<file path="config.mk">
export PLATFORM = asap7
export DESIGN_NAME = vc_fifo
export DESIGN_NICKNAME = d
export VERILOG_FILES = /design/src/rtl/noc_fifo_pkg.sv /design/src/rtl/fifo_channel.sv /design/src/rtl/vc_fifo.sv
export SDC_FILE = /design/constraint.sdc
export NUM_CORES = 1
export LEC_CHECK = 0
export ABC_AREA = 1
export BUFFER_PORTS_ARGS = -buffer_cell BUFx2_ASAP7_75t_R
export CAP_MARGIN = 25
export CELL_PAD_IN_SITES_DETAIL_PLACEMENT = 0
export CELL_PAD_IN_SITES_GLOBAL_PLACEMENT = 1
export CORE_MARGIN = 1.5
export CORE_UTILIZATION = 40
export CORNER = BC
export CTS_CLUSTER_DIAMETER = 8
export DETAILED_ROUTE_END_ITERATION = 6
export GPL_ROUTABILITY_DRIVEN = 0
export PLACE_DENSITY_LB_ADDON = 0.25
export RECOVER_POWER = 25
export SLEW_MARGIN = 20
export SYNTH_ARGS = -nofsm -noshare
export SYNTH_HDL_FRONTEND = slang
export SYNTH_SLANG_ARGS = --single-unit
</file>
<file path="constraint.sdc">
# times in ps, capacitances in fF
create_clock -name clk -period 245 [get_ports clk]
set_clock_uncertainty 5 [all_clocks]
set_input_delay 24.5 -clock clk [delete_from_list [all_inputs] [get_ports clk]]
set_output_delay 24.5 -clock clk [all_outputs]
set_load 1 [all_outputs]
</file>
<file path="src/rtl/noc_fifo_pkg.sv">
`default_nettype none
// ============================================================================
// Module   : noc_fifo_pkg
// Brief    : Shared constants, flit type and width helper for the VC input buffer.
// Revision : 1.0 - initial release
// ============================================================================
package noc_fifo_pkg;

    // Channel-select width: a single channel still needs a 1-bit select port.
    function automatic int clog2_min1(input int n);
        return (n <= 1) ? 1 : $clog2(n);
    endfunction

    localparam int C_FLIT_W   = 16;
    localparam int C_DEF_DEPTH  = 4;
    localparam int C_DEF_NUM_VC = 2;

    localparam int VC_W  = clog2_min1(C_DEF_NUM_VC);
    localparam int CNT_W = $clog2(C_DEF_DEPTH + 1);

    typedef logic [C_FLIT_W-1:0] flit_t;

endpackage
`default_nettype wire

</file>
<file path="src/rtl/fifo_channel.sv">
`default_nettype none
// ============================================================================
// Module   : fifo_channel
// Brief    : Single virtual-channel FIFO: storage, pointers, count and flags.
// Revision : 1.0 - initial release
// ============================================================================
module fifo_channel #(
    parameter int DATA_WIDTH = 16,
    parameter int DEPTH      = 4,
    parameter int AF_THRESH  = DEPTH - 1,
    localparam int c_ptr_w   = $clog2(DEPTH),
    localparam int c_cnt_w   = $clog2(DEPTH + 1)
) (
    input  logic                  clk,
    input  logic                  rst,
    input  logic                  push,
    input  logic                  pop,
    input  logic [DATA_WIDTH-1:0] wr_data,
    output logic [DATA_WIDTH-1:0] head,
    output logic [c_cnt_w-1:0]    count,
    output logic                  full,
    output logic                  empty,
    output logic                  almost_full
);

    localparam logic [c_cnt_w-1:0] c_depth  = c_cnt_w'(DEPTH);
    localparam logic [c_cnt_w-1:0] c_af_thr = c_cnt_w'(AF_THRESH);

    logic [DATA_WIDTH-1:0] r_mem [DEPTH];
    logic [c_ptr_w-1:0]    r_wr_ptr;
    logic [c_ptr_w-1:0]    r_rd_ptr;
    logic [c_cnt_w-1:0]    r_count;

    // Storage is deliberately not reset; pointers alone define validity.
    always_ff @(posedge clk) begin
        if (push) begin
            r_mem[r_wr_ptr] <= wr_data;
        end
    end

    always_ff @(posedge clk or negedge rst) begin
        if (!rst) begin
            r_wr_ptr <= '0;
            r_rd_ptr <= '0;
            r_count  <= '0;
        end else begin
            if (push) begin
                r_wr_ptr <= r_wr_ptr + c_ptr_w'(1);
            end
            if (pop) begin
                r_rd_ptr <= r_rd_ptr + c_ptr_w'(1);
            end
            case ({push, pop})
                2'b10:   r_count <= r_count + c_cnt_w'(1);
                2'b01:   r_count <= r_count - c_cnt_w'(1);
                default: r_count <= r_count;
            endcase
        end
    end

    assign head        = r_mem[r_rd_ptr];
    assign count       = r_count;
    assign full        = (r_count == c_depth);
    assign empty       = (r_count == '0);
    assign almost_full = (r_count >= c_af_thr);

endmodule
`default_nettype wire

</file>
<file path="src/rtl/vc_fifo.sv">
`default_nettype none
// ============================================================================
// Module   : vc_fifo
// Brief    : Multi-VC router input buffer with shared write/read ports.
// Revision : 1.0 - initial release
// ============================================================================
module vc_fifo
    import noc_fifo_pkg::*;
#(
    parameter int DATA_WIDTH = $bits(flit_t),
    parameter int DEPTH      = 4,
    parameter int NUM_VC     = 2,
    parameter int AF_THRESH  = DEPTH - 1,
    parameter int FWFT       = 1,
    localparam int c_vc_w    = clog2_min1(NUM_VC),
    localparam int c_cnt_w   = $clog2(DEPTH + 1)
) (
    input  logic                        clk,
    input  logic                        rst,
    input  logic                        wr_en,
    input  logic [c_vc_w-1:0]           wr_vc,
    input  logic [DATA_WIDTH-1:0]       wr_data,
    input  logic                        rd_en,
    input  logic [c_vc_w-1:0]           rd_vc,
    output logic [DATA_WIDTH-1:0]       rd_data,
    output logic                        rd_valid,
    output logic [NUM_VC-1:0]           full,
    output logic [NUM_VC-1:0]           empty,
    output logic [NUM_VC-1:0]           almost_full,
    output logic [NUM_VC*c_cnt_w-1:0]   count,
    output logic                        wr_err,
    output logic                        rd_err
);

    localparam logic [c_vc_w:0] c_num_vc = (c_vc_w + 1)'(NUM_VC);

    logic                  w_wr_in_range;
    logic                  w_rd_in_range;
    logic                  w_rd_avail;
    logic                  w_rd_ok;
    logic                  w_wr_ok;
    logic [NUM_VC-1:0]     w_push;
    logic [NUM_VC-1:0]     w_pop;
    logic [DATA_WIDTH-1:0] w_head [NUM_VC];
    logic [DATA_WIDTH-1:0] w_head_sel;
    logic                  r_wr_err;
    logic                  r_rd_err;

    assign w_wr_in_range = ({1'b0, wr_vc} < c_num_vc);
    assign w_rd_in_range = ({1'b0, rd_vc} < c_num_vc);
    assign w_rd_avail    = w_rd_in_range && !empty[rd_vc];
    assign w_rd_ok       = rd_en && w_rd_avail;
    // A full channel still takes a write when the same cycle frees a slot.
    assign w_wr_ok       = wr_en && w_wr_in_range &&
                           (!full[wr_vc] || (w_rd_ok && (rd_vc == wr_vc)));

    always_comb begin
        w_push     = '0;
        w_pop      = '0;
        w_head_sel = '0;
        if (w_wr_ok) begin
            w_push[wr_vc] = 1'b1;
        end
        if (w_rd_ok) begin
            w_pop[rd_vc] = 1'b1;
        end
        if (w_rd_avail) begin
            w_head_sel = w_head[rd_vc];
        end
    end

    for (genvar k = 0; k < NUM_VC; k++) begin : g_vc
        fifo_channel #(
            .DATA_WIDTH (DATA_WIDTH),
            .DEPTH      (DEPTH),
            .AF_THRESH  (AF_THRESH)
        ) u_chan (
            .clk         (clk),
            .rst         (rst),
            .push        (w_push[k]),
            .pop         (w_pop[k]),
            .wr_data     (wr_data),
            .head        (w_head[k]),
            .count       (count[k*c_cnt_w +: c_cnt_w]),
            .full        (full[k]),
            .empty       (empty[k]),
            .almost_full (almost_full[k])
        );
    end

    if (FWFT != 0) begin : g_fwft
        assign rd_valid = w_rd_avail;
        assign rd_data  = w_head_sel;
    end else begin : g_reg
        logic [DATA_WIDTH-1:0] r_rd_data;
        logic                  r_rd_valid;

        always_ff @(posedge clk or negedge rst) begin
            if (!rst) begin
                r_rd_data  <= '0;
                r_rd_valid <= 1'b0;
            end else begin
                r_rd_valid <= w_rd_ok;
                if (w_rd_ok) begin
                    r_rd_data <= w_head_sel;
                end
            end
        end

        assign rd_valid = r_rd_valid;
        assign rd_data  = r_rd_data;
    end

    always_ff @(posedge clk or negedge rst) begin
        if (!rst) begin
            r_wr_err <= 1'b0;
            r_rd_err <= 1'b0;
        end else begin
            r_wr_err <= wr_en && !w_wr_ok;
            r_rd_err <= rd_en && !w_rd_ok;
        end
    end

    assign wr_err = r_wr_err;
    assign rd_err = r_rd_err;

endmodule
`default_nettype wire

</file>
<file path="asap7_excerpts/config.mk">
# Some lines of asap7/config.mk
# A value set with ?= is a default, which the design's own settings replace.
export DONT_USE_CELLS          = *x1p*_ASAP7* *xp*_ASAP7*
export DONT_USE_CELLS          += SDF* ICG*
export IO_PLACER_H             ?= M4
export IO_PLACER_V             ?= M5
export MIN_ROUTING_LAYER       ?= M2
export MIN_CLK_ROUTING_LAYER   ?= M4
export MAX_ROUTING_LAYER       ?= M7
</file>
<file path="asap7_excerpts/tech.lef">
# Some lines of asap7/lef/asap7_tech_1x_201209.lef
LAYER M2
  TYPE ROUTING ;
  DIRECTION HORIZONTAL ;
  WIDTH 0.018 ;
  PITCH 0.045 0.036 ;
END M2
LAYER M3
  TYPE ROUTING ;
  DIRECTION VERTICAL ;
  PITCH 0.036 ;
  WIDTH 0.018 ;
END M3
LAYER M4
  TYPE ROUTING ;
  DIRECTION HORIZONTAL ;
  PITCH 0.048 ;
  WIDTH 0.024 ;
END M4
LAYER M5
  TYPE ROUTING ;
  DIRECTION VERTICAL ;
  PITCH 0.048 ;
  WIDTH 0.024 ;
END M5
LAYER M6
  TYPE ROUTING ;
  DIRECTION HORIZONTAL ;
  PITCH 0.064 ;
  WIDTH 0.032 ;
END M6
LAYER M7
  TYPE ROUTING ;
  DIRECTION VERTICAL ;
  PITCH 0.064 ;
  WIDTH 0.032 ;
  TYPE ROUTING ;
  DIRECTION VERTICAL ;
END M7
# Some lines of asap7/lef/asap7sc7p5t_28_R_1x_220121a.lef
SITE asap7sc7p5t
  CLASS CORE ;
  SIZE 0.054 BY 0.270 ;
END asap7sc7p5t
</file>
<file path="asap7_excerpts/setRC.tcl">
# Some lines of asap7/setRC.tcl
# kohm/um and fF/um, for estimates until the routed wires are extracted.
set_layer_rc -layer M2 -resistance 4.62311E-02 -capacitance 1.84542E-01
set_layer_rc -layer M3 -resistance 3.63251E-02 -capacitance 1.53955E-01
set_layer_rc -layer M4 -resistance 2.03083E-02 -capacitance 1.89434E-01
set_layer_rc -layer M5 -resistance 1.93005E-02 -capacitance 1.71593E-01
set_layer_rc -layer M6 -resistance 1.18619E-02 -capacitance 1.76146E-01
set_layer_rc -layer M7 -resistance 1.25311E-02 -capacitance 1.47030E-01
set_wire_rc -signal -resistance 3.23151E-02 -capacitance 1.73323E-01
set_wire_rc -clock -resistance 5.13971E-02 -capacitance 1.44549E-01
</file>
<file path="asap7_excerpts/cells.lib">
/* Excerpt of the cell library that the flow read, with its values unchanged. It holds, for a
   selection of cell families, the type with the most instances after synthesis of run 1. Some cells
   of the worst setup path after synthesis of run 1 are included. Delay tables are given for some
   arcs of that path. All files have the units and conditions of the first. Everything else is left
   out. */
/* asap7/lib/NLDM/asap7sc7p5t_AO_RVT_FF_nldm_211120.lib.gz */
library (asap7sc7p5t_AO_RVT_FF_nldm_211120) {
  delay_model : table_lookup;
  capacitive_load_unit (1,ff);
  leakage_power_unit : "1pW";
  time_unit : "1ps";
  voltage_unit : "1V";
  nom_temperature : 0;
  nom_voltage : 0.77;
  operating_conditions (PVT_0P77V_0C) {
    process : 1;
    temperature : 0;
    voltage : 0.77;
  }
  cell (AO21x1_ASAP7_75t_R) {
    area : 0.08748;
    leakage_power () {
      value : 82.0151;
    }
    pin (Y) {
      direction : output;
      function : "(A1 * A2) + (B)";
    }
    pin (A1) {
      direction : input;
      capacitance : 0.620008;
      rise_capacitance : 0.620008;
      fall_capacitance : 0.611597;
    }
    pin (A2) {
      direction : input;
      capacitance : 0.634173;
      rise_capacitance : 0.634173;
      fall_capacitance : 0.634001;
    }
    pin (B) {
      direction : input;
      capacitance : 0.634463;
      rise_capacitance : 0.626818;
      fall_capacitance : 0.634463;
    }
  }
}
/* asap7/lib/NLDM/asap7sc7p5t_INVBUF_RVT_FF_nldm_220122.lib.gz */
library (asap7sc7p5t_INVBUF_RVT_FF_nldm_211120) {
  lu_table_template (delay_template_7x7_x1) {
    variable_1 : input_net_transition;
    variable_2 : total_output_net_capacitance;
  }
  cell (BUFx3_ASAP7_75t_R) {
    area : 0.08748;
    pin (Y) {
      direction : output;
      function : "A";
      timing () {
        related_pin : "A";
        timing_sense : positive_unate;
        timing_type : combinational;
        cell_fall (delay_template_7x7_x1) {
          index_1 ("5, 10, 20, 40, 80, 160, 320");
          index_2 ("1.44, 2.88, 5.76, 11.52, 23.04, 46.08, 92.16");
          values ( \
            "12.1753, 13.7857, 16.5021, 21.2998, 30.376, 48.2728, 83.9723", \
            "13.7892, 15.4008, 18.1104, 22.91, 31.9999, 49.9048, 85.5989", \
            "16.8735, 18.4813, 21.196, 26.0084, 35.091, 52.977, 88.6855", \
            "21.4569, 23.1935, 26.0286, 30.9357, 40.0614, 57.9568, 93.6266", \
            "27.9178, 29.7985, 32.795, 37.8172, 47.0131, 64.9496, 100.498", \
            "36.7644, 38.8452, 42.1467, 47.4446, 56.6964, 74.5096, 110.114", \
            "49.6091, 51.953, 55.6697, 61.3955, 71.0156, 88.8578, 124.479" \
          );
        }
      }
    }
    pin (A) {
      direction : input;
      capacitance : 0.693513;
      rise_capacitance : 0.693366;
      fall_capacitance : 0.693513;
    }
  }
}
/* asap7/lib/NLDM/asap7sc7p5t_SIMPLE_RVT_FF_nldm_211120.lib.gz */
library (asap7sc7p5t_SIMPLE_RVT_FF_nldm_250407) {
  lu_table_template (delay_template_7x7) {
    variable_1 : input_net_transition;
    variable_2 : total_output_net_capacitance;
  }
  cell (NAND2x1_ASAP7_75t_R) {
    area : 0.08748;
    cell_leakage_power : 73.0228;
    leakage_power () {
      value : 73.0228;
    }
    pin (Y) {
      direction : output;
      function : "(!A) + (!B)";
      timing () {
        related_pin : "B";
        timing_sense : negative_unate;
        timing_type : combinational;
        cell_fall (delay_template_7x7) {
          index_1 ("5, 10, 20, 40, 80, 160, 320");
          index_2 ("0.72, 1.44, 2.88, 5.76, 11.52, 23.04, 46.08");
          values ( \
            "5.07962, 6.60964, 9.56679, 15.401, 26.994, 50.1675, 96.4414", \
            "6.2146, 8.04685, 11.0664, 16.9149, 28.5445, 51.6913, 98.0291", \
            "7.52647, 9.95867, 13.8238, 19.9753, 31.6101, 54.7895, 101.113", \
            "9.01385, 12.2779, 17.3905, 25.3686, 37.7962, 60.9974, 107.375", \
            "10.4924, 14.7092, 21.5665, 32.2384, 48.427, 73.4517, 119.847", \
            "11.2839, 16.9624, 26.0131, 40.2937, 61.8858, 94.5008, 144.766", \
            "10.0819, 17.6799, 29.8127, 48.5209, 77.6413, 121.129, 186.739" \
          );
        }
      }
    }
    pin (A) {
      direction : input;
      capacitance : 1.07898;
      rise_capacitance : 1.07898;
      fall_capacitance : 1.04531;
    }
    pin (B) {
      direction : input;
      capacitance : 1.08055;
      rise_capacitance : 1.07894;
      fall_capacitance : 1.08055;
    }
  }
}
/* asap7/lib/NLDM/asap7sc7p5t_SEQ_RVT_FF_nldm_220123.lib */
library (asap7sc7p5t_SEQ_RVT_FF_nldm_220123) {
  lu_table_template (delay_template_7x7) {
    variable_1 : input_net_transition;
    variable_2 : total_output_net_capacitance;
  }
  cell (DFFASRHQNx1_ASAP7_75t_R) {
    area : 0.37908;
    pin (QN) {
      direction : output;
      function : "IQN";
      timing () {
        related_pin : "CLK";
        timing_sense : non_unate;
        timing_type : rising_edge;
        cell_fall (delay_template_7x7) {
          index_1 ("5, 10, 20, 40, 80, 160, 320");
          index_2 ("0.72, 1.44, 2.88, 5.76, 11.52, 23.04, 46.08");
          values ( \
            "36.5224, 40.4407, 46.7566, 56.3899, 71.9257, 99.6584, 153.253", \
            "38.0546, 41.9779, 48.2945, 57.9249, 73.4601, 101.169, 154.744", \
            "40.8568, 44.7739, 51.0991, 60.73, 76.2625, 103.966, 157.508", \
            "45.0069, 48.9207, 55.2367, 64.8754, 80.4174, 108.155, 161.747", \
            "50.5199, 54.4289, 60.7485, 70.3828, 85.9414, 113.695, 167.257", \
            "57.7569, 61.6462, 67.9493, 77.5765, 93.1119, 120.851, 174.49", \
            "66.8251, 70.6945, 76.9778, 86.5942, 102.135, 129.85, 183.41" \
          );
        }
      }
    }
    pin (CLK) {
      direction : input;
      capacitance : 0.503152;
      rise_capacitance : 0.503152;
      fall_capacitance : 0.502958;
    }
    pin (D) {
      direction : input;
      capacitance : 0.623429;
      rise_capacitance : 0.623429;
      fall_capacitance : 0.620511;
    }
    pin (RESETN) {
      direction : input;
      capacitance : 0.802909;
      rise_capacitance : 0.802909;
      fall_capacitance : 0.800303;
    }
    pin (SETN) {
      direction : input;
      capacitance : 1.16446;
      rise_capacitance : 1.16211;
      fall_capacitance : 1.16446;
    }
    ff (IQN,IQNN) {
      clear : "!SETN";
      clocked_on : "CLK";
      next_state : "!D";
      preset : "!RESETN";
    }
  }
  cell (DFFHQNx1_ASAP7_75t_R) {
    area : 0.2916;
    leakage_power () {
      value : 150.698;
    }
    pin (QN) {
      direction : output;
      function : "IQN";
    }
    pin (CLK) {
      direction : input;
      capacitance : 0.52201;
      rise_capacitance : 0.517449;
      fall_capacitance : 0.52201;
    }
    pin (D) {
      direction : input;
      capacitance : 0.62135;
      rise_capacitance : 0.62135;
      fall_capacitance : 0.619256;
    }
    ff (IQN,IQNN) {
      clocked_on : "CLK";
      next_state : "!D";
    }
  }
}
</file>
## After elaboration in Yosys (flattened, before gate mapping)

Memories as Yosys holds them, arrays and structs flattened.
Cells that the tools add are included.

| word-level totals | value |
|---|---|
| flip-flop bits (word level) | 16 |
| memory bits (writable) | 128 |
| input port bits | 22 |
| output and inout port bits | 31 |
| word-level logic and storage cells | 69 |
| memories kept | 2 |

Memory list:

| memory | words | width | rd ports | clocked after memory_dff | wr ports | line | text |
|---|---|---|---|---|---|---|---|
| g_vc[0].u_chan.r_mem | 4 | 16 | 1 | 0 | 1 | fifo_channel.sv:29 | `logic [DATA_WIDTH-1:0] r_mem [DEPTH];` |
| g_vc[1].u_chan.r_mem | 4 | 16 | 1 | 0 | 1 | fifo_channel.sv:29 |  |

| operators by class | value |
|---|---|
| $add $sub $neg | 8 |
| magnitude comparators | 7 |
| equality and inequality tests | 7 |
| multiplexer cells | 20 |
| bitwise operators | 1 |
| reductions and logical operators | 16 |

Operators with widths:

| kind | number |
|---|---|
| 2-to-1 mux 16 bit | 4 |
| one-hot mux 3 bit (2 select lines) | 2 |
| 2-to-1 mux 1 bit | 10 |
| adder 2 x 1 -> 2 bit (second input constant) | 4 |
| logical AND 1 bit | 7 |
| adder 3 x 1 -> 3 bit (second input constant) | 2 |
| == test 3 bit (second input constant) | 2 |
| greater-or-equal comparator 3 x 2 -> 1 bit (second input constant) | 2 |
| logical NOT 3 bit | 2 |
| subtractor 3 x 1 -> 3 bit (second input constant) | 2 |
| == test 2 x 1 -> 1 bit (second input constant) | 2 |
| == test 2 bit (second input constant) | 2 |
| logical NOT 1 bit | 4 |
| < comparator 1 x 2 -> 1 bit (second input constant) | 2 |
| 2-to-1 mux 2 bit | 2 |
| nonzero test 2 bit | 2 |
| demux 1 bit (select 1 bit) | 2 |
| greater-or-equal comparator 1 bit (second input constant) | 2 |
| greater-or-equal comparator 2 bit (second input constant) | 1 |
| inverter 1 -> 2 bit | 1 |
| == test 1 bit | 1 |
| logical OR 1 bit | 1 |

## Longest topological paths before layout

Gate-level depths: netlist of run 1.

| logic depth | value |
|---|---|
| word-level depth | 11 |
| mapped depth | 12 |
| depth with buffers taken out | 9 |

## Modules after synthesis

From an unflattened synthesis of run 1, not the netlist that was laid out.

| unflattened totals | value |
|---|---|
| cells, all modules | 845 |
| area, all modules | 109.525 um^2 |

By module, submodules not included:

| module | times used | cells each | area an instance (um^2) | sequential area each (um^2) |
|---|---|---|---|---|
| fifo_channel | 2 | 383 | 50.607 | 21.316 |
| vc_fifo | 1 | 79 | 8.311 | 0.758 |

## Worst setup path before layout of run 1

Ideal clock, no wire load.

| timing path | value |
|---|---|
| kind | register -> register |
| start | reg g_vc[1].u_chan.r_count[1] |
| end | mem g_vc[0].u_chan.r_mem[1][10] |
| library setup time | 14.5 ps |
| arrival | 226.3 ps |
| required time | 225.5 ps |
| slack | -0.8 ps |
| cell stages (with the launch flop) | 12 |
| path buffers | 3 |
| period minus slack after synthesis | 245.8 ps |
| cell sequence | DFFASRHQNx1 -> NAND2x2 -> OAI21x1 -> BUFx3 -> INVx1 -> OAI21x1 -> AOI21x1 -> AND4x1 -> BUFx2 -> BUFx6f -> NAND2x1 -> OAI21x1 |

| between the ends | value |
|---|---|
| longest elaborated chain between the ends | 11 |
| elaborated cells between the ends (all ways) | 15 |
| classes of those cells | eq/ne: 1; mux: 7; reduce/logical: 7 |

Ends and longest elaborated chain:

| what | line | text |
|---|---|---|
| start: declaration | fifo_channel.sv:32 | `logic [c_cnt_w-1:0] r_count;` |
| start signal: assignment | fifo_channel.sv:54 | `2'b10: r_count <= r_count + c_cnt_w'(1);` |
| start signal: assignment | fifo_channel.sv:55 | `2'b01: r_count <= r_count - c_cnt_w'(1);` |
| start signal: assignment | fifo_channel.sv:56 | `default: r_count <= r_count;` |
| logical NOT 3 bit | fifo_channel.sv:64 | `assign empty = (r_count == '0);` |
| 2-to-1 mux 1 bit (not written as such) (2 in a row) | vc_fifo.sv:51 | `assign w_rd_avail = w_rd_in_range && !empty[rd_vc];` |
| logical NOT 1 bit | vc_fifo.sv:51 |  |
| logical AND 1 bit | vc_fifo.sv:52 | `assign w_rd_ok = rd_en && w_rd_avail;` |
| logical AND 1 bit | vc_fifo.sv:55 | `(!full[wr_vc] \|\| (w_rd_ok && (rd_vc == wr_vc)));` |
| logical OR 1 bit (*) | vc_fifo.sv:55 |  |
| logical AND 1 bit (*) | vc_fifo.sv:54 | `assign w_wr_ok = wr_en && w_wr_in_range &&` |
| 2-to-1 mux 2 bit (*) | vc_fifo.sv:61 | `if (w_wr_ok) begin` |
| 2-to-1 mux 1 bit (*) | fifo_channel.sv:36 | `if (push) begin` |
| 2-to-1 mux 1 bit (not written as such) (*) | fifo_channel.sv:37 | `r_mem[r_wr_ptr] <= wr_data;` |
| end: declaration | fifo_channel.sv:29 |  |

Mark *: on every way between the ends. The rest lies on a longest branch, timed or not. The select of a mux whose other input is x is not followed.

## Worst setup path after layout of run 1

| timing path | value |
|---|---|
| start | reg g_vc[1].u_chan.r_rd_ptr[0] |
| end | out rd_data[3] |

| between the ends | value |
|---|---|
| longest elaborated chain between the ends | 5 |

Ends and longest elaborated chain:

| what | line | text |
|---|---|---|
| start: declaration | fifo_channel.sv:31 | `logic [c_ptr_w-1:0] r_rd_ptr;` |
| start signal: assignment | fifo_channel.sv:51 | `r_rd_ptr <= r_rd_ptr + c_ptr_w'(1);` |
| memory (4 x 16 bit) | -- |  |
| 2-to-1 mux 16 bit (not written as such) (3 in a row) | vc_fifo.sv:68 | `w_head_sel = w_head[rd_vc];` |
| 2-to-1 mux 16 bit | vc_fifo.sv:67 | `if (w_rd_avail) begin` |
| end: declaration | vc_fifo.sv:25 | `output logic [DATA_WIDTH-1:0] rd_data,` |

Every way passes these cells. The select of a mux whose other input is x is not followed.

## Use of the excerpt's cells after synthesis of run 1

Instances and area:

| cell | number | area of all instances (um^2) |
|---|---|---|
| NAND2x1 | 144 | 12.597 |
| AO21x1 | 130 | 11.372 |
| DFFHQNx1 | 128 | 37.325 |
| DFFASRHQNx1 | 16 | 6.065 |
| BUFx3 | 15 | 1.312 |
| other types (24) | 337 | 33.651 |
| total | 770 | 102.322 |

## Worst setup path after synthesis of run 1, arc by arc

Ideal clock, no wire load.

| start of the path | value |
|---|---|
| kind | register -> register |
| clock arrival at the launching flip-flop | 0.0 ps |

Arcs:

| cell | arc | transitions | slew at the input (ps) | fanout | output load (fF) | arc delay (ps) | output arrival (ps) |
|---|---|---|---|---|---|---|---|
| DFFASRHQNx1 | CLK -> QN | rise -> fall | 0.0 | 4 | 5.11 | 52.7 | 52.7 |
| NAND2x2 | B -> Y | fall -> rise | 37.4 | 6 | 6.10 | 22.8 | 75.4 |
| OAI21x1 | A2 -> Y | rise -> fall | 27.9 | 2 | 1.77 | 11.8 | 87.3 |
| BUFx3 | A -> Y | fall -> fall | 15.4 | 10 | 5.42 | 19.4 | 106.7 |
| INVx1 | A -> Y | fall -> rise | 12.4 | 3 | 2.81 | 13.2 | 119.9 |
| OAI21x1 | A2 -> Y | rise -> fall | 19.4 | 1 | 1.09 | 9.2 | 129.1 |
| AOI21x1 | A2 -> Y | fall -> rise | 12.7 | 4 | 4.24 | 18.5 | 147.6 |
| AND4x1 | A -> Y | rise -> rise | 31.2 | 1 | 0.58 | 24.3 | 171.9 |
| BUFx2 | A -> Y | rise -> rise | 10.1 | 5 | 5.52 | 20.5 | 192.4 |
| BUFx6f | A -> Y | rise -> rise | 19.3 | 10 | 10.79 | 19.4 | 211.8 |
| NAND2x1 | B -> Y | rise -> fall | 14.4 | 1 | 1.38 | 8.7 | 220.5 |
| OAI21x1 | B -> Y | fall -> rise | 11.3 | 1 | 0.62 | 5.8 | 226.3 |

| at the end point | value |
|---|---|
| arrival | 226.3 ps |
| required time | 225.5 ps |
| slack | -0.8 ps |

==> flow_results.org, run 1 <==
** GRT
- Total congestion overflow after global routing :: 0
- M2 track demand over resource :: 17.6%
- Wire length of the first global-routing pass :: 3670 µm
- Number of global-route vias before repair :: 6834
- Global routing consumed, on the M4 layer, 1.88% of the routing resources.
- Entering global routing, the biggest net connects 33 pins.
- Global routing used 17.1% of the available M3 tracks.
- Global route hottest layer :: M2
- For this run, the total global-route usage over all layers was measured as 8.00%.

** Floorplanning
- Chip Height :: 19.0 µm
- The floorplan has 58 rows.
- Floorplan die width :: 19.0 µm
- The total area inside the core boundary comes to 249 µm².
- For this configuration, the core starts out at a cell density of 41.0%.
- Number of top-level pins :: 53
- The die covers 361 µm².

** Clock network
- The tree is rooted in a BUFx4_ASAP7_75t_R.
- TritonCTS built the clock tree.
- Clock tree buffer depth :: 2
- Clock-pin slew on the worst setup and hold paths :: 12 ps
- The tree built by TritonCTS fans out to 144 sinks.
- Num CTS Buffers :: 17
- For the worst-skew pair, the clock arrives at the later sink with an insertion delay of 62 ps.
- The clock tree synthesis step divided the H-tree into 4 levels.

** Setup path
- Nature of the critical path startpoint :: register
- The worst register-to-register path has a setup slack of -2 ps.
- Worst Reg2Reg Path Length in Cells :: 11
- Critical path fanouts, max :: 17
- In this run the critical register-to-register path is captured at g_vc[1].u_chan.r_mem[2][8].
- The worst register-to-register path begins at g_vc[1].u_chan.count[0].
- For the worst setup path, the data arrival time is 229 ps.
- Required time reported for the critical path endpoint :: 216 ps
- Worst Path Class, Setup :: reg2out
- Setup crit end kind :: primary output

** Logic synthesis
- Synthesis produced a netlist whose cell count is 770.
- Area contributors post-synth :: DFFHQNx1_ASAP7_75t_R 36%, NAND2x1_ASAP7_75t_R 12%, AO21x1_ASAP7_75t_R 11%
- Among all flip-flop cells after synthesis, the most frequent one is DFFHQNx1_ASAP7_75t_R.
- For this run, the register share of the synthesized area comes to 42.4%.
- The synthesized netlist occupies a cell area of 102 µm².
- A synthesized cell averages 0.133 µm².
- Post-synth ARST share :: 11.1%
- In this run the biggest area consumer among cell types represents 36.5% of the synthesized area.
- Synthesis instantiated 29 different standard cells from the library.
- Counting flops and latches in the post-synthesis netlist gives 144.
- Yosys warnings :: 1
- Biggest area consumer among synthesized cells :: DFFHQNx1_ASAP7_75t_R

** STA
- Setup slack of the critical path after layout :: -13.3 ps
- After layout, the worst path uses 105% of the clock period.
- The routed design could run at a clock period as short as 258 ps.
- Setup violations remaining at the end of the flow were counted as 21.
- The number of max-slew violations in the final report is 0.
- Max Clk Rate :: 3.87 GHz
- Number of failing hold endpoints at the final stage :: 0
- Worst slew slack as a fraction of its limit :: 82.7%
- Final hold slack :: 3.42 ps
- RSZ-0062 raised after global routing :: true
- Transition time of the tightest slew-check pin :: 55.3 ps

** Detailed routing
- For this block, the via count after detailed routing is 7441.
- In the routed layout, each cell is associated on average with a via count of 7.25.
- ANT nets after route :: 0
- After detailed routing, the number of remaining DRC violations is 0.
- The detailed router finished its first iteration with 107 violations.
- Mean routed wirelength per cell :: 2.43 µm
- Number of iterations in the first detailed-routing pass :: 4
- The routed design has 2490 µm of wire.

** Final layout
- The finished layout holds 1026 standard cells, fillers aside.
- Leaving out fill and tap cells, the most frequent cell in the layout is AO21x1_ASAP7_75t_R.
- In the layout the commonest cells are 130 x AO21x1_ASAP7_75t_R, 128 x DFFHQNx1_ASAP7_75t_R, 116 x NAND2x1_ASAP7_75t_R.
- Relative to the synthesized area, the layout overhead comes to 21.6%.
- Share of post-route cells with drive strength above 1 :: 35.9%
- Count of inserted antenna diode cells :: 0
- The net count of the finished layout is 919.

** Status
- The run finished, with violations left.
- Violations in the final reports :: negative setup slack

** Power and ir drop
- Worst IR Drop VDD :: 11.4 mV
- Power density over cell area :: 45300 nW/µm²
- Leakage dissipation :: 76.7 nW
- Total power after layout :: 5.64 mW

** Min path
- The worst hold path passes through 4 cells.
- Hold-critical path endpoint :: g_vc[1].u_chan.count[1]
- Min-delay worst type :: in2reg
- Start point of the worst min-delay path :: rd_en

** Place
- Number of placed instances, taps included :: 921
- Input and output buffers added on the ports amount to 52.
- Detailed placement HPWL :: 1560 µm

** Job
- Max-cap violations in this run came to 0.
-- synthesized netlist by cell type (9+ instances only) --
| master | number |
|---|---|
| XOR2x2_ASAP7_75t_R | 9 |
| NAND2x1_ASAP7_75t_R | 144 |
| DFFHQNx1_ASAP7_75t_R | 128 |
| AO21x1_ASAP7_75t_R | 130 |
| OA21x2_ASAP7_75t_R | 64 |
| AO32x1_ASAP7_75t_R | 16 |
| AND3x1_ASAP7_75t_R | 19 |
| INVx1_ASAP7_75t_R | 23 |
| BUFx3_ASAP7_75t_R | 15 |
| BUFx2_ASAP7_75t_R | 55 |
| NOR2x1_ASAP7_75t_R | 34 |
| DFFASRHQNx1_ASAP7_75t_R | 16 |
| OAI21x1_ASAP7_75t_R | 77 |
-- layout make-up --
cell class / instances / area [µm²]
sequential: 144 / 43.4
clock buffer: 27 / 6.04
inverter: 27 / 1.40
tie: 16 / 0.700
clock inverter: 5 / 0.714
timing repair buffer: 170 / 15.9
tap: 116 / 3.38
multi-input combinational: 521 / 52.9
fill: 1263 / 125
-- cell families after synthesis --
family | synth area share [%]
AO/OA/AOI/OAI | 29.2
AND/OR/NAND/NOR | 19.3
flip-flops | 42.4
buffers and inverters | 7.47
XOR/XNOR | 1.57
other | 0.0427
-- metrics by stage --
step / cell area [µm²] / setup slack [ps] / utilization, % / setup TNS [ps]
detailed placement: 108 / 2.79 / 43.4 / 0
global placement: 108 / 4.63 / 43.4 / 0
floorplan: 103 / 1.65 / - / 0
CTS: 120 / -13.6 / 48.2 / -187
global route: 124 / -20.8 / 49.9 / -417
finish: 124 / -13.3 / 49.9 / -175
-- critical path: stages, from the launching register on --
cell and delay, ps:
DFFASRHQNx1_ASAP7_75t_R 48, BUFx6f_ASAP7_75t_R 20, BUFx4f_ASAP7_75t_R 24, AO21x1_ASAP7_75t_R 19, AO32x1_ASAP7_75t_R 27, NOR2x1_ASAP7_75t_R 10, BUFx3_ASAP7_75t_R 14
-- worst max-delay path by stage --
stage / startpoint / end / slack (ps) / cells past startpoint
floorplan: g_vc[1].u_chan.count[1] / g_vc[0].u_chan.r_mem[1][10] / 2 / 11
global placement: g_vc[1].u_chan.count[0] / g_vc[0].u_chan.count[0] / 5 / 9
detailed placement: g_vc[1].u_chan.count[0] / g_vc[0].u_chan.count[0] / 3 / 9
CTS: g_vc[1].u_chan.r_rd_ptr[0] / rd_data[7] / -14 / 7
global route: g_vc[1].u_chan.r_rd_ptr[0] / rd_data[15] / -21 / 7
finish: g_vc[1].u_chan.r_rd_ptr[0] / rd_data[3] / -13 / 6
-- flip-flops by register name (all words and copies together), names as in the netlist --
signal,count
g_vc.u_chan.r_mem,128
g_vc.u_chan.r_rd_ptr,4
rd_err,1
wr_err,1
g_vc.u_chan.r_wr_ptr,4
g_vc.u_chan.count,6
-- what timing repair did --
action	in CTS	in global routing
hold buffers	42	0
gates cloned	6	7
pin swaps	20	14
setup buffers	8	11
endpoints found under the setup margin	17	120
resized for setup	44	61
endpoints found under the hold margin	148	0
-- layer usage --
layer | wire length, µm | vias to the layer above
M2 | 922 | 4158
M5 | 66 | 0
M6 | 0 | 0
M7 | 0 | -
M3 | 1300 | 405
M1 | - | 2809
M4 | 198 | 69
-- where the power goes --
part | leakage, nW | switching (mW) | internal, mW
clock network | 6.25 | 0.384 | 0.714
logic | 49.6 | 1.12 | 1.34
registers | 20.9 | 0.368 | 1.71
total | 76.7 | 1.87 | 3.77
Note: power is estimated with default switching activity, not from simulation.
==> run 2: changes to the inputs <==
- ABC_AREA: 1 -> default
==> run 2 against run 1 <==
Effect of this change: the run still ends with negative setup slack unresolved; synthesized cell count rose by 3.8%; sequential cell count did not move; first-iteration DRC count rose by 26%; sequential power fell by 2%; die area barely moved; final cell count rose by 1.7%; global-route usage fell by 0.86 points; worst setup slack got worse by 14 ps; utilization fell by 1.5 points; largest cell class unchanged.
==> flow_results.org, run 2 <==
** Setup path
- STA classifies the critical path startpoint as a register.
- Required time reported for the critical path endpoint :: 216 ps (about the same)
- The critical path is of the reg2out type.
- Arrival time worst endpoint :: 243 ps (+14 ps)
- The slowest stage of the critical path is the DFFASRHQNx1_ASAP7_75t_R cell.
- STA classifies the critical path endpoint as a primary output.
- Chain of cells forming the critical path :: BUFx6f, BUFx24, NAND2x1, OA211x2, OR3x1, AND3x1, BUFx2
- Critical path fanouts, max :: 17 (unchanged)
- The biggest cell delay along the critical path came to 42 ps (-6 ps).

** Clock network
- Cell at the root of the clock tree :: BUFx4_ASAP7_75t_R
- TritonCTS clock tree :: built
- H-tree depth :: 4 (unchanged)
- The number of clock buffers inserted by TritonCTS came to 17 (unchanged).
- The clock slew at the register clock pins of the worst setup and hold paths came to 13 ps (about the same).
- Clock tree buffer depth :: 2 (unchanged)
- Later-pin clock latency in the skew report :: 61 ps (about the same)
- Count of clock tree sinks :: 144 (unchanged)

** Floorplanning
- Floorplan die area :: 361 µm² (about the same)
- Number of top-level pins :: 53 (unchanged)
- The starting utilization of the core area is 40.9% (-0.10 points).
- Cell Rows :: 58 (unchanged)
- The vertical extent of the die was 19 µm (about the same).
- The die extent in x was 19 µm (about the same).
- Core box area :: 250 µm² (+0.34%)

** Logic synthesis
- Ranked by instance count, the synthesized netlist is headed by 133 x NAND2x1_ASAP7_75t_R, 128 x DFFHQNx1_ASAP7_75t_R, 81 x INVx1_ASAP7_75t_R, 65 x AO21x1_ASAP7_75t_R, 65 x OA211x2_ASAP7_75t_R.
- By area the synthesized netlist is led by DFFHQNx1_ASAP7_75t_R 36%, NAND2x1_ASAP7_75t_R 11%, OA211x2_ASAP7_75t_R 7.4%.
- The number of library cell types mapped by synthesis was 34 (+17%).
- The average size of a mapped cell is 0.128 µm² (-3.5%).
- By instance count, the leading cell after synthesis is NAND2x1_ASAP7_75t_R.
- Gate count of the mapped netlist :: 799 (+3.8%)
- The proportion of netlist area held by the largest area contributor was 36.4% (about the same).
- Biggest area consumer among synthesized cells :: DFFHQNx1_ASAP7_75t_R
- Netlist area before placement :: 102 µm² (about the same)
- Post-synth ARST share :: 11.1% (unchanged)
- Seq/Total Area, Yosys :: 42.4% (about the same)
- #FFs+latches synth :: 144 (unchanged)
- For this run, the leading register cell type out of synthesis is DFFHQNx1_ASAP7_75t_R.
- Yosys warnings :: 1 (unchanged)

** STA
- The number of hold violations in the final report was 0 (unchanged).
- Ratio of final minimum period to clock period :: 111% (+5.7 points)
- The number of endpoints failing setup at the final stage is 16 (-24%).
- Worst slew slack as a fraction of its limit :: 67.4% (-15 points)
- The final critical path time including I/O delays and setup came to 272 ps (+14.0 ps).
- RSZ-0062 raised after global routing :: true
- The final hold slack came to 6.34 ps (+2.92 ps).
- The timing-limited maximum frequency came to 3.67 GHz (-5.2%).
- The actual slew at the worst max-slew pin was 104 ps (+49.0 ps).
- Number of max-slew violations in the final report :: 0 (unchanged)
- Setup slack of the critical path after layout :: -27.4 ps (-14.0 ps)

** Place
- The detailed placer's ending HPWL was 1420 µm (-8.9%).
- Quantity of I/O buffers inserted on ports :: 52 (unchanged)
- Number of placed instances, taps included :: 933 (+1.3%)

** Final layout
- The share of the core filled with cells is 48.3% (-1.5 points).
- Count of nets after finishing :: 936 (+1.8%)
- The fraction of layout cells with a size suffix above 1 came to 37.2% (+1.3 points).
- Area delta synth->final :: 18.2%
- The filler cell count in the final layout was 1299 (+2.9%).
- Most frequent standard cell in the layout excluding fill and tap cells :: NAND2x1_ASAP7_75t_R
- The top cell types in the final layout, fill and taps aside, are 131 x NAND2x1_ASAP7_75t_R, 128 x DFFHQNx1_ASAP7_75t_R, 107 x BUFx2_ASAP7_75t_R.
- Top register by number of flip-flops :: g_vc.u_chan.r_mem
- The number of diodes is 0 (unchanged).
- The number of cells in the finished layout apart from fillers came to 1043 (+1.7%).
- The number of flip-flops under the largest register name was 128 (unchanged).

** Power and ir drop
- The cell leakage power came to 75.1 nW (-2.1%).
- The worst-case vdd ir drop came to 13.6 mV (+19%).
- Total power after layout :: 5.72 mW (+1.4%)
- The cell area power density was 47200 nW/µm² (+4.3%).

** Detailed routing
- Number of remaining DRC errors :: 0 (unchanged)
- ANT nets after route :: 0 (unchanged)
- Number of iterations in the first detailed-routing pass :: 3 (-1)
- Routed via count :: 7200 (-3.2%)
- Final WL :: 2320 µm (-6.9%)
- The via count normalized by instance count came to 6.90 (-4.8%).
- Mean routed wirelength per cell :: 2.22 µm (-8.4%)
- The DRC violation total after the first TritonRoute iteration is 135 (+26%).

** Status
- Violations in the final reports :: negative setup slack
- The flow ran to the end, but the final reports show violations.

** Job
- Count of max-cap constraint violations :: 0 (unchanged)

** GRT
- Number of global-route vias before repair :: 6283 (-8.1%)
- The pin count of the biggest net entering global routing came to 67 (+100%).
- Wire length of the first global-routing pass :: 3330 µm (-9.2%)
- The aggregate global routing overflow was 0 (unchanged).
- All-layer global routing usage :: 7.15% (-0.86 points)

** Min path
- Min-delay worst type :: in2reg
## run 2: cell count changes after synthesis, moves of 7 or more
cell,delta
XOR2x2_ASAP7_75t_R,-7
NAND2x1_ASAP7_75t_R,-11
AO32x1_ASAP7_75t_R,-16
AO21x1_ASAP7_75t_R,-65
NOR2x1_ASAP7_75t_R,+20
XNOR2x2_ASAP7_75t_R,+13
OAI21x1_ASAP7_75t_R,-62
INVx1_ASAP7_75t_R,+58
OA211x2_ASAP7_75t_R,+65
OR3x1_ASAP7_75t_R,+36
OA21x2_ASAP7_75t_R,-15
AND4x1_ASAP7_75t_R,+16
## run 2: final timing paths
path	cells after the start	from	end	slack, ps
worst max register to register	6	g_vc[1].u_chan.count[1]	g_vc[1].u_chan.r_wr_ptr[1]	6
worst max-delay path	7	g_vc[0].u_chan.r_rd_ptr[0]	rd_data[7]	-27
worst min-delay path	5	rd_en	rd_err	6
max in group asynchronous	5	rst	g_vc[1].u_chan.r_wr_ptr[1]	206
min in group asynchronous	5	rst	g_vc[0].u_chan.r_rd_ptr[1]	8
worst min register to register	1	g_vc[0].u_chan.r_mem[1][14]	g_vc[0].u_chan.r_mem[1][14]	30
## run 2: through the flow
stage,TNS (ps),instance area (µm²),worst slack (ps)
after floorplan,0,103,40.5
after CTS,-367,118,-29.3
final,-353,121,-27.4
after global routing,-479,121,-34.0
after global placement,0,107,30.0
after detailed placement,0,107,27.6
## run 2: where the power goes
part           total (mW)  switching (mW)  internal [mW]
clock network        1.08           0.386          0.693
logic                2.60            1.11           1.49
registers            2.04           0.340           1.70
total                5.72            1.84           3.88
## run 2: area by class of cell
cell class	count	area, µm²	area share (%)
well taps	116	3.38	2.80
inverters	83	3.70	3.06
tie cells	16	0.700	0.578
multi-input cells	500	49.5	40.9
clock buffers	25	5.82	4.81
repair buffers	152	13.7	11.3
clock inverters	7	0.802	0.663
flip-flops and latches	144	43.4	35.9
## run 2: critical path, delay by kind of cell (launching register included)
family	cells	cell delay (ps)
AND/OR/NAND/NOR	3	45
buffers and inverters	3	51
AO/OA/AOI/OAI	1	26
flip-flops	1	42
## run 2: metal layers
layer  track usage (%)  vias to the layer above  routed length (µm)
M3                13.6                      342                1070
M5                1.30                        0                  22
M7                   0                        -                   0
M2                17.8                     3990                1010
M4                2.31                       26                 216
M1                   -                     2842                   -
M6                   0                        0                   0
## run 2: what timing repair did
action                                 CTS  global route
endpoints found under the hold margin  144             1
setup buffers                            0            15
cloned                                   0             6
pin swaps                                8            10
hold buffers                            56             1
gates resized for setup                  7            26
setup endpoints to repair               16            17
## run 2: kinds of logic after synthesis
kind of cell              synth area share [%]
and+or+nand+nor                           24.9
AOI/OAI and AO/OA                         20.8
buffers and inverters                     9.34
DFF                                       42.4
xor gates and xnor gates                  2.51
other                                   0.0427
==> run 3: changes to the inputs <==
- TNS_END_PERCENT: default -> 20
==> run 3 against run 2 <==
Effect of this change: the run still ends with negative setup slack unresolved; via count decreased by 1.9%; clock power about the same; sequential power about the same; critical path type unchanged; critical endpoint is now rd_data[5]; worst setup slack got worse by 2.2 ps; sequential cell count unchanged; critical path depth unchanged; utilization decreased by 0.93 points; die area unchanged; routed wire length decreased by 4.4%; largest power group unchanged; final area decreased by 1.9%; total power decreased by 2.9%; final cell count decreased by 1.6%.
==> flow_results.org, run 3 (synthesis results as in run 2) <==
** Status
- Status :: complete, but fails checks
- The checks that failed: negative setup slack.

** GRT
- The pin count of the biggest net entering global routing is 67 (unchanged).
- All-layer global routing usage :: 7.15% (unchanged)
- Number of global-route vias before repair :: 6287 (+0.064%)
- The aggregate global routing overflow came to 0 (unchanged).
- Wire length of the first global-routing pass :: 3330 µm (about the same)

** Final layout
- Number of standard cells in the final layout excluding fillers :: 1026 (-1.6%)
- The number of nets in the layout came to 919 (-1.8%).
- Count of inserted antenna diode cells :: 0 (unchanged)
- Ranked by flip-flop count, first place goes to g_vc.u_chan.r_mem.
- Filler cell count :: 1277 (-1.7%)
- Most frequent standard cell in the layout excluding fill and tap cells :: NAND2x1_ASAP7_75t_R
- Leading cell types in the layout, fill and taps excluded :: 131 x NAND2x1_ASAP7_75t_R, 128 x DFFHQNx1_ASAP7_75t_R, 109 x BUFx2_ASAP7_75t_R
- The area growth from synthesis to layout is 15.9%.
- The fraction of layout cells with a size suffix above 1 was 36.0% (-1.2 points).
- The number of flip-flops under the largest register name came to 128 (unchanged).

** Clock network
- Later-pin clock latency in the skew report :: 61 ps (about the same)
- The number of buffers on the longest clock path came to 2 (unchanged).
- Cell at the root of the clock tree :: BUFx4_ASAP7_75t_R
- The clock slew at the register clock pins of the worst setup and hold paths came to 13 ps (about the same).
- TritonCTS built the clock tree.
- The number of clock buffers inserted by TritonCTS is 17 (unchanged).
- The total clock sinks came to 144 (unchanged).
- The H-tree depth reported by CTS was 4 (unchanged).

** Setup path
- Critical R2R Capture :: g_vc[1].u_chan.r_wr_ptr[1]
- Worst Reg2Reg Path Length in Cells :: 5 (-1)
- The data required time at the worst endpoint came to 216 ps (about the same).
- The data arrival time at the worst-slack endpoint was 245 ps (+2 ps).
- Worst Path Class, Setup :: reg2out
- The highest fanout seen on the critical path is 33 (+16).
- Nature of the critical path startpoint :: register
- The most critical setup path has its startpoint at g_vc[0].u_chan.r_rd_ptr[0].
- Setup crit end kind :: primary output
- Startpoint of the worst-slack reg-to-reg timing path :: g_vc[1].u_chan.count[1]
- The reg-to-reg setup timing slack came to 16 ps (+10 ps).

** Detailed routing
- The DRC violation count after routing is 0 (unchanged).
- The routed wire length per instance came to 2.16 µm (-2.8%).
- Final WL :: 2220 µm (-4.4%)
- Number of iterations in the first detailed-routing pass :: 4 (+1)
- The DRC violation total after the first TritonRoute iteration is 86 (-36%).
- Routed via count :: 7061 (-1.9%)
- Routed via count divided by cell count :: 6.88 (-0.31%)
- ANT nets after route :: 0 (unchanged)

** STA
- Worst slew slack as a fraction of its limit :: 67.4% (about the same)
- The number of hold violations in the final report was 0 (unchanged).
- Setup slack of the critical path after layout :: -29.6 ps (-2.19 ps)
- Max Clk Rate :: 3.64 GHz (-0.80%)
- Ratio of final minimum period to clock period :: 112% (+0.90 points)
- Transition time of the tightest slew-check pin :: 104 ps (-0.0621 ps)
- Min Clock Period, post-route :: 275 ps (+2.19 ps)
- The final hold slack is 6.83 ps (+0.487 ps).
- The number of max-slew violations in the final report came to 0 (unchanged).
- Final count of negative-setup-slack endpoints :: 16 (unchanged)
- RSZ-0062 raised after global routing :: true

** Floorplanning
- Initial Utilization :: 40.9% (unchanged)
- Cell Rows :: 58 (unchanged)
- Floorplan die width :: 19 µm (unchanged)
- The vertical extent of the die was 19 µm (unchanged).
- Floorplan die area :: 361 µm² (unchanged)
- Number of top-level pins :: 53 (unchanged)
- Core box area :: 250 µm² (unchanged)

** Min path
- Number of cells traversed by the worst hold path :: 5 (unchanged)
- Hold-critical path endpoint :: rd_err
- The worst hold path begins at rd_en.
- Min-delay worst type :: in2reg

** Place
- Detailed placement HPWL :: 1420 µm (unchanged)
- The cell total after placement came to 933 (unchanged).
- Quantity of I/O buffers inserted on ports :: 52 (unchanged)

** Power and ir drop
- Power density over cell area :: 46800 nW/µm² (-0.97%)
- Worst IR Drop VDD :: 13.5 mV (-1.1%)
- The cell leakage power came to 73.1 nW (-2.6%).

** Job
- Count of max-cap constraint violations :: 0 (unchanged)
-- run 3: worst max path at each step --
stage	cells past startpoint	endpoint	slack (ps)
2_1_floorplan	6	g_vc[0].u_chan.r_mem[2][10]	40
3_3_place_gp	5	g_vc[1].u_chan.r_mem[0][6]	30
3_5_place_dp	6	g_vc[0].u_chan.r_mem[0][6]	28
4_1_cts	6	rd_data[13]	-29
5_1_grt	7	rd_data[5]	-37
6_report	7	rd_data[5]	-30
-- run 3: per-stage QoR --
step | TNS (ps) | setup slack, ps | util (%) | total power [mW] | area, µm²
after detailed placement | 0 | 27.6 | 42.7 | 4.39 | 107
after global routing | -468 | -37.0 | 47.4 | 5.73 | 119
after global placement | 0 | 30.0 | 42.7 | 4.37 | 107
after floorplan | 0 | 40.5 | - | 4.04 | 103
final | -342 | -29.6 | 47.4 | 5.55 | 119
after CTS | -367 | -29.3 | 47.0 | 5.49 | 118
-- run 3: repair_timing --
action,in CTS,in global routing
resized for setup,6,10
hold buffers,56,1
pin swaps,9,7
gates cloned,0,2
hold endpoints to repair,144,1
endpoints found under the setup margin,16,17
setup buffers,0,2
-- run 3: final cells by class --
cell class	count	area [µm²]	share of cell area (%)
Tie cell	16	0.700	0.590
Timing Repair Buffer	135	11.4	9.57
Sequential cell	144	43.4	36.6
Tap cell	116	3.38	2.85
Clock inverter	7	0.802	0.676
Clock buffer	25	5.82	4.90
Multi-Input combinational cell	500	49.5	41.7
Inverter	83	3.70	3.12
-- run 3: per-layer routing --
metal  global-route usage (%)  share of wire (%)  wire [µm]
M2                       17.8                 44        971
M3                       13.6                 46       1020
M4                       2.31                9.1        201
M5                       1.30               0.99         22
M6                          0                  0          0
M7                          0                  0          0
-- run 3: critical path, cell delays in order (launching register included) --
cell	delay, ps
DFFASRHQNx1_ASAP7_75t_R	42
BUFx6f_ASAP7_75t_R	17
BUFx16f_ASAP7_75t_R	19
NAND2x1_ASAP7_75t_R	8
OA211x2_ASAP7_75t_R	26
OR3x1_ASAP7_75t_R	21
OA211x2_ASAP7_75t_R	27
BUFx3_ASAP7_75t_R	14
-- run 3: power breakdown --
group | leakage, nW | switching (mW) | internal, mW
logic | 45.9 | 1.05 | 1.37
clock network | 6.10 | 0.387 | 0.693
registers | 21.1 | 0.349 | 1.70
total | 73.1 | 1.79 | 3.76
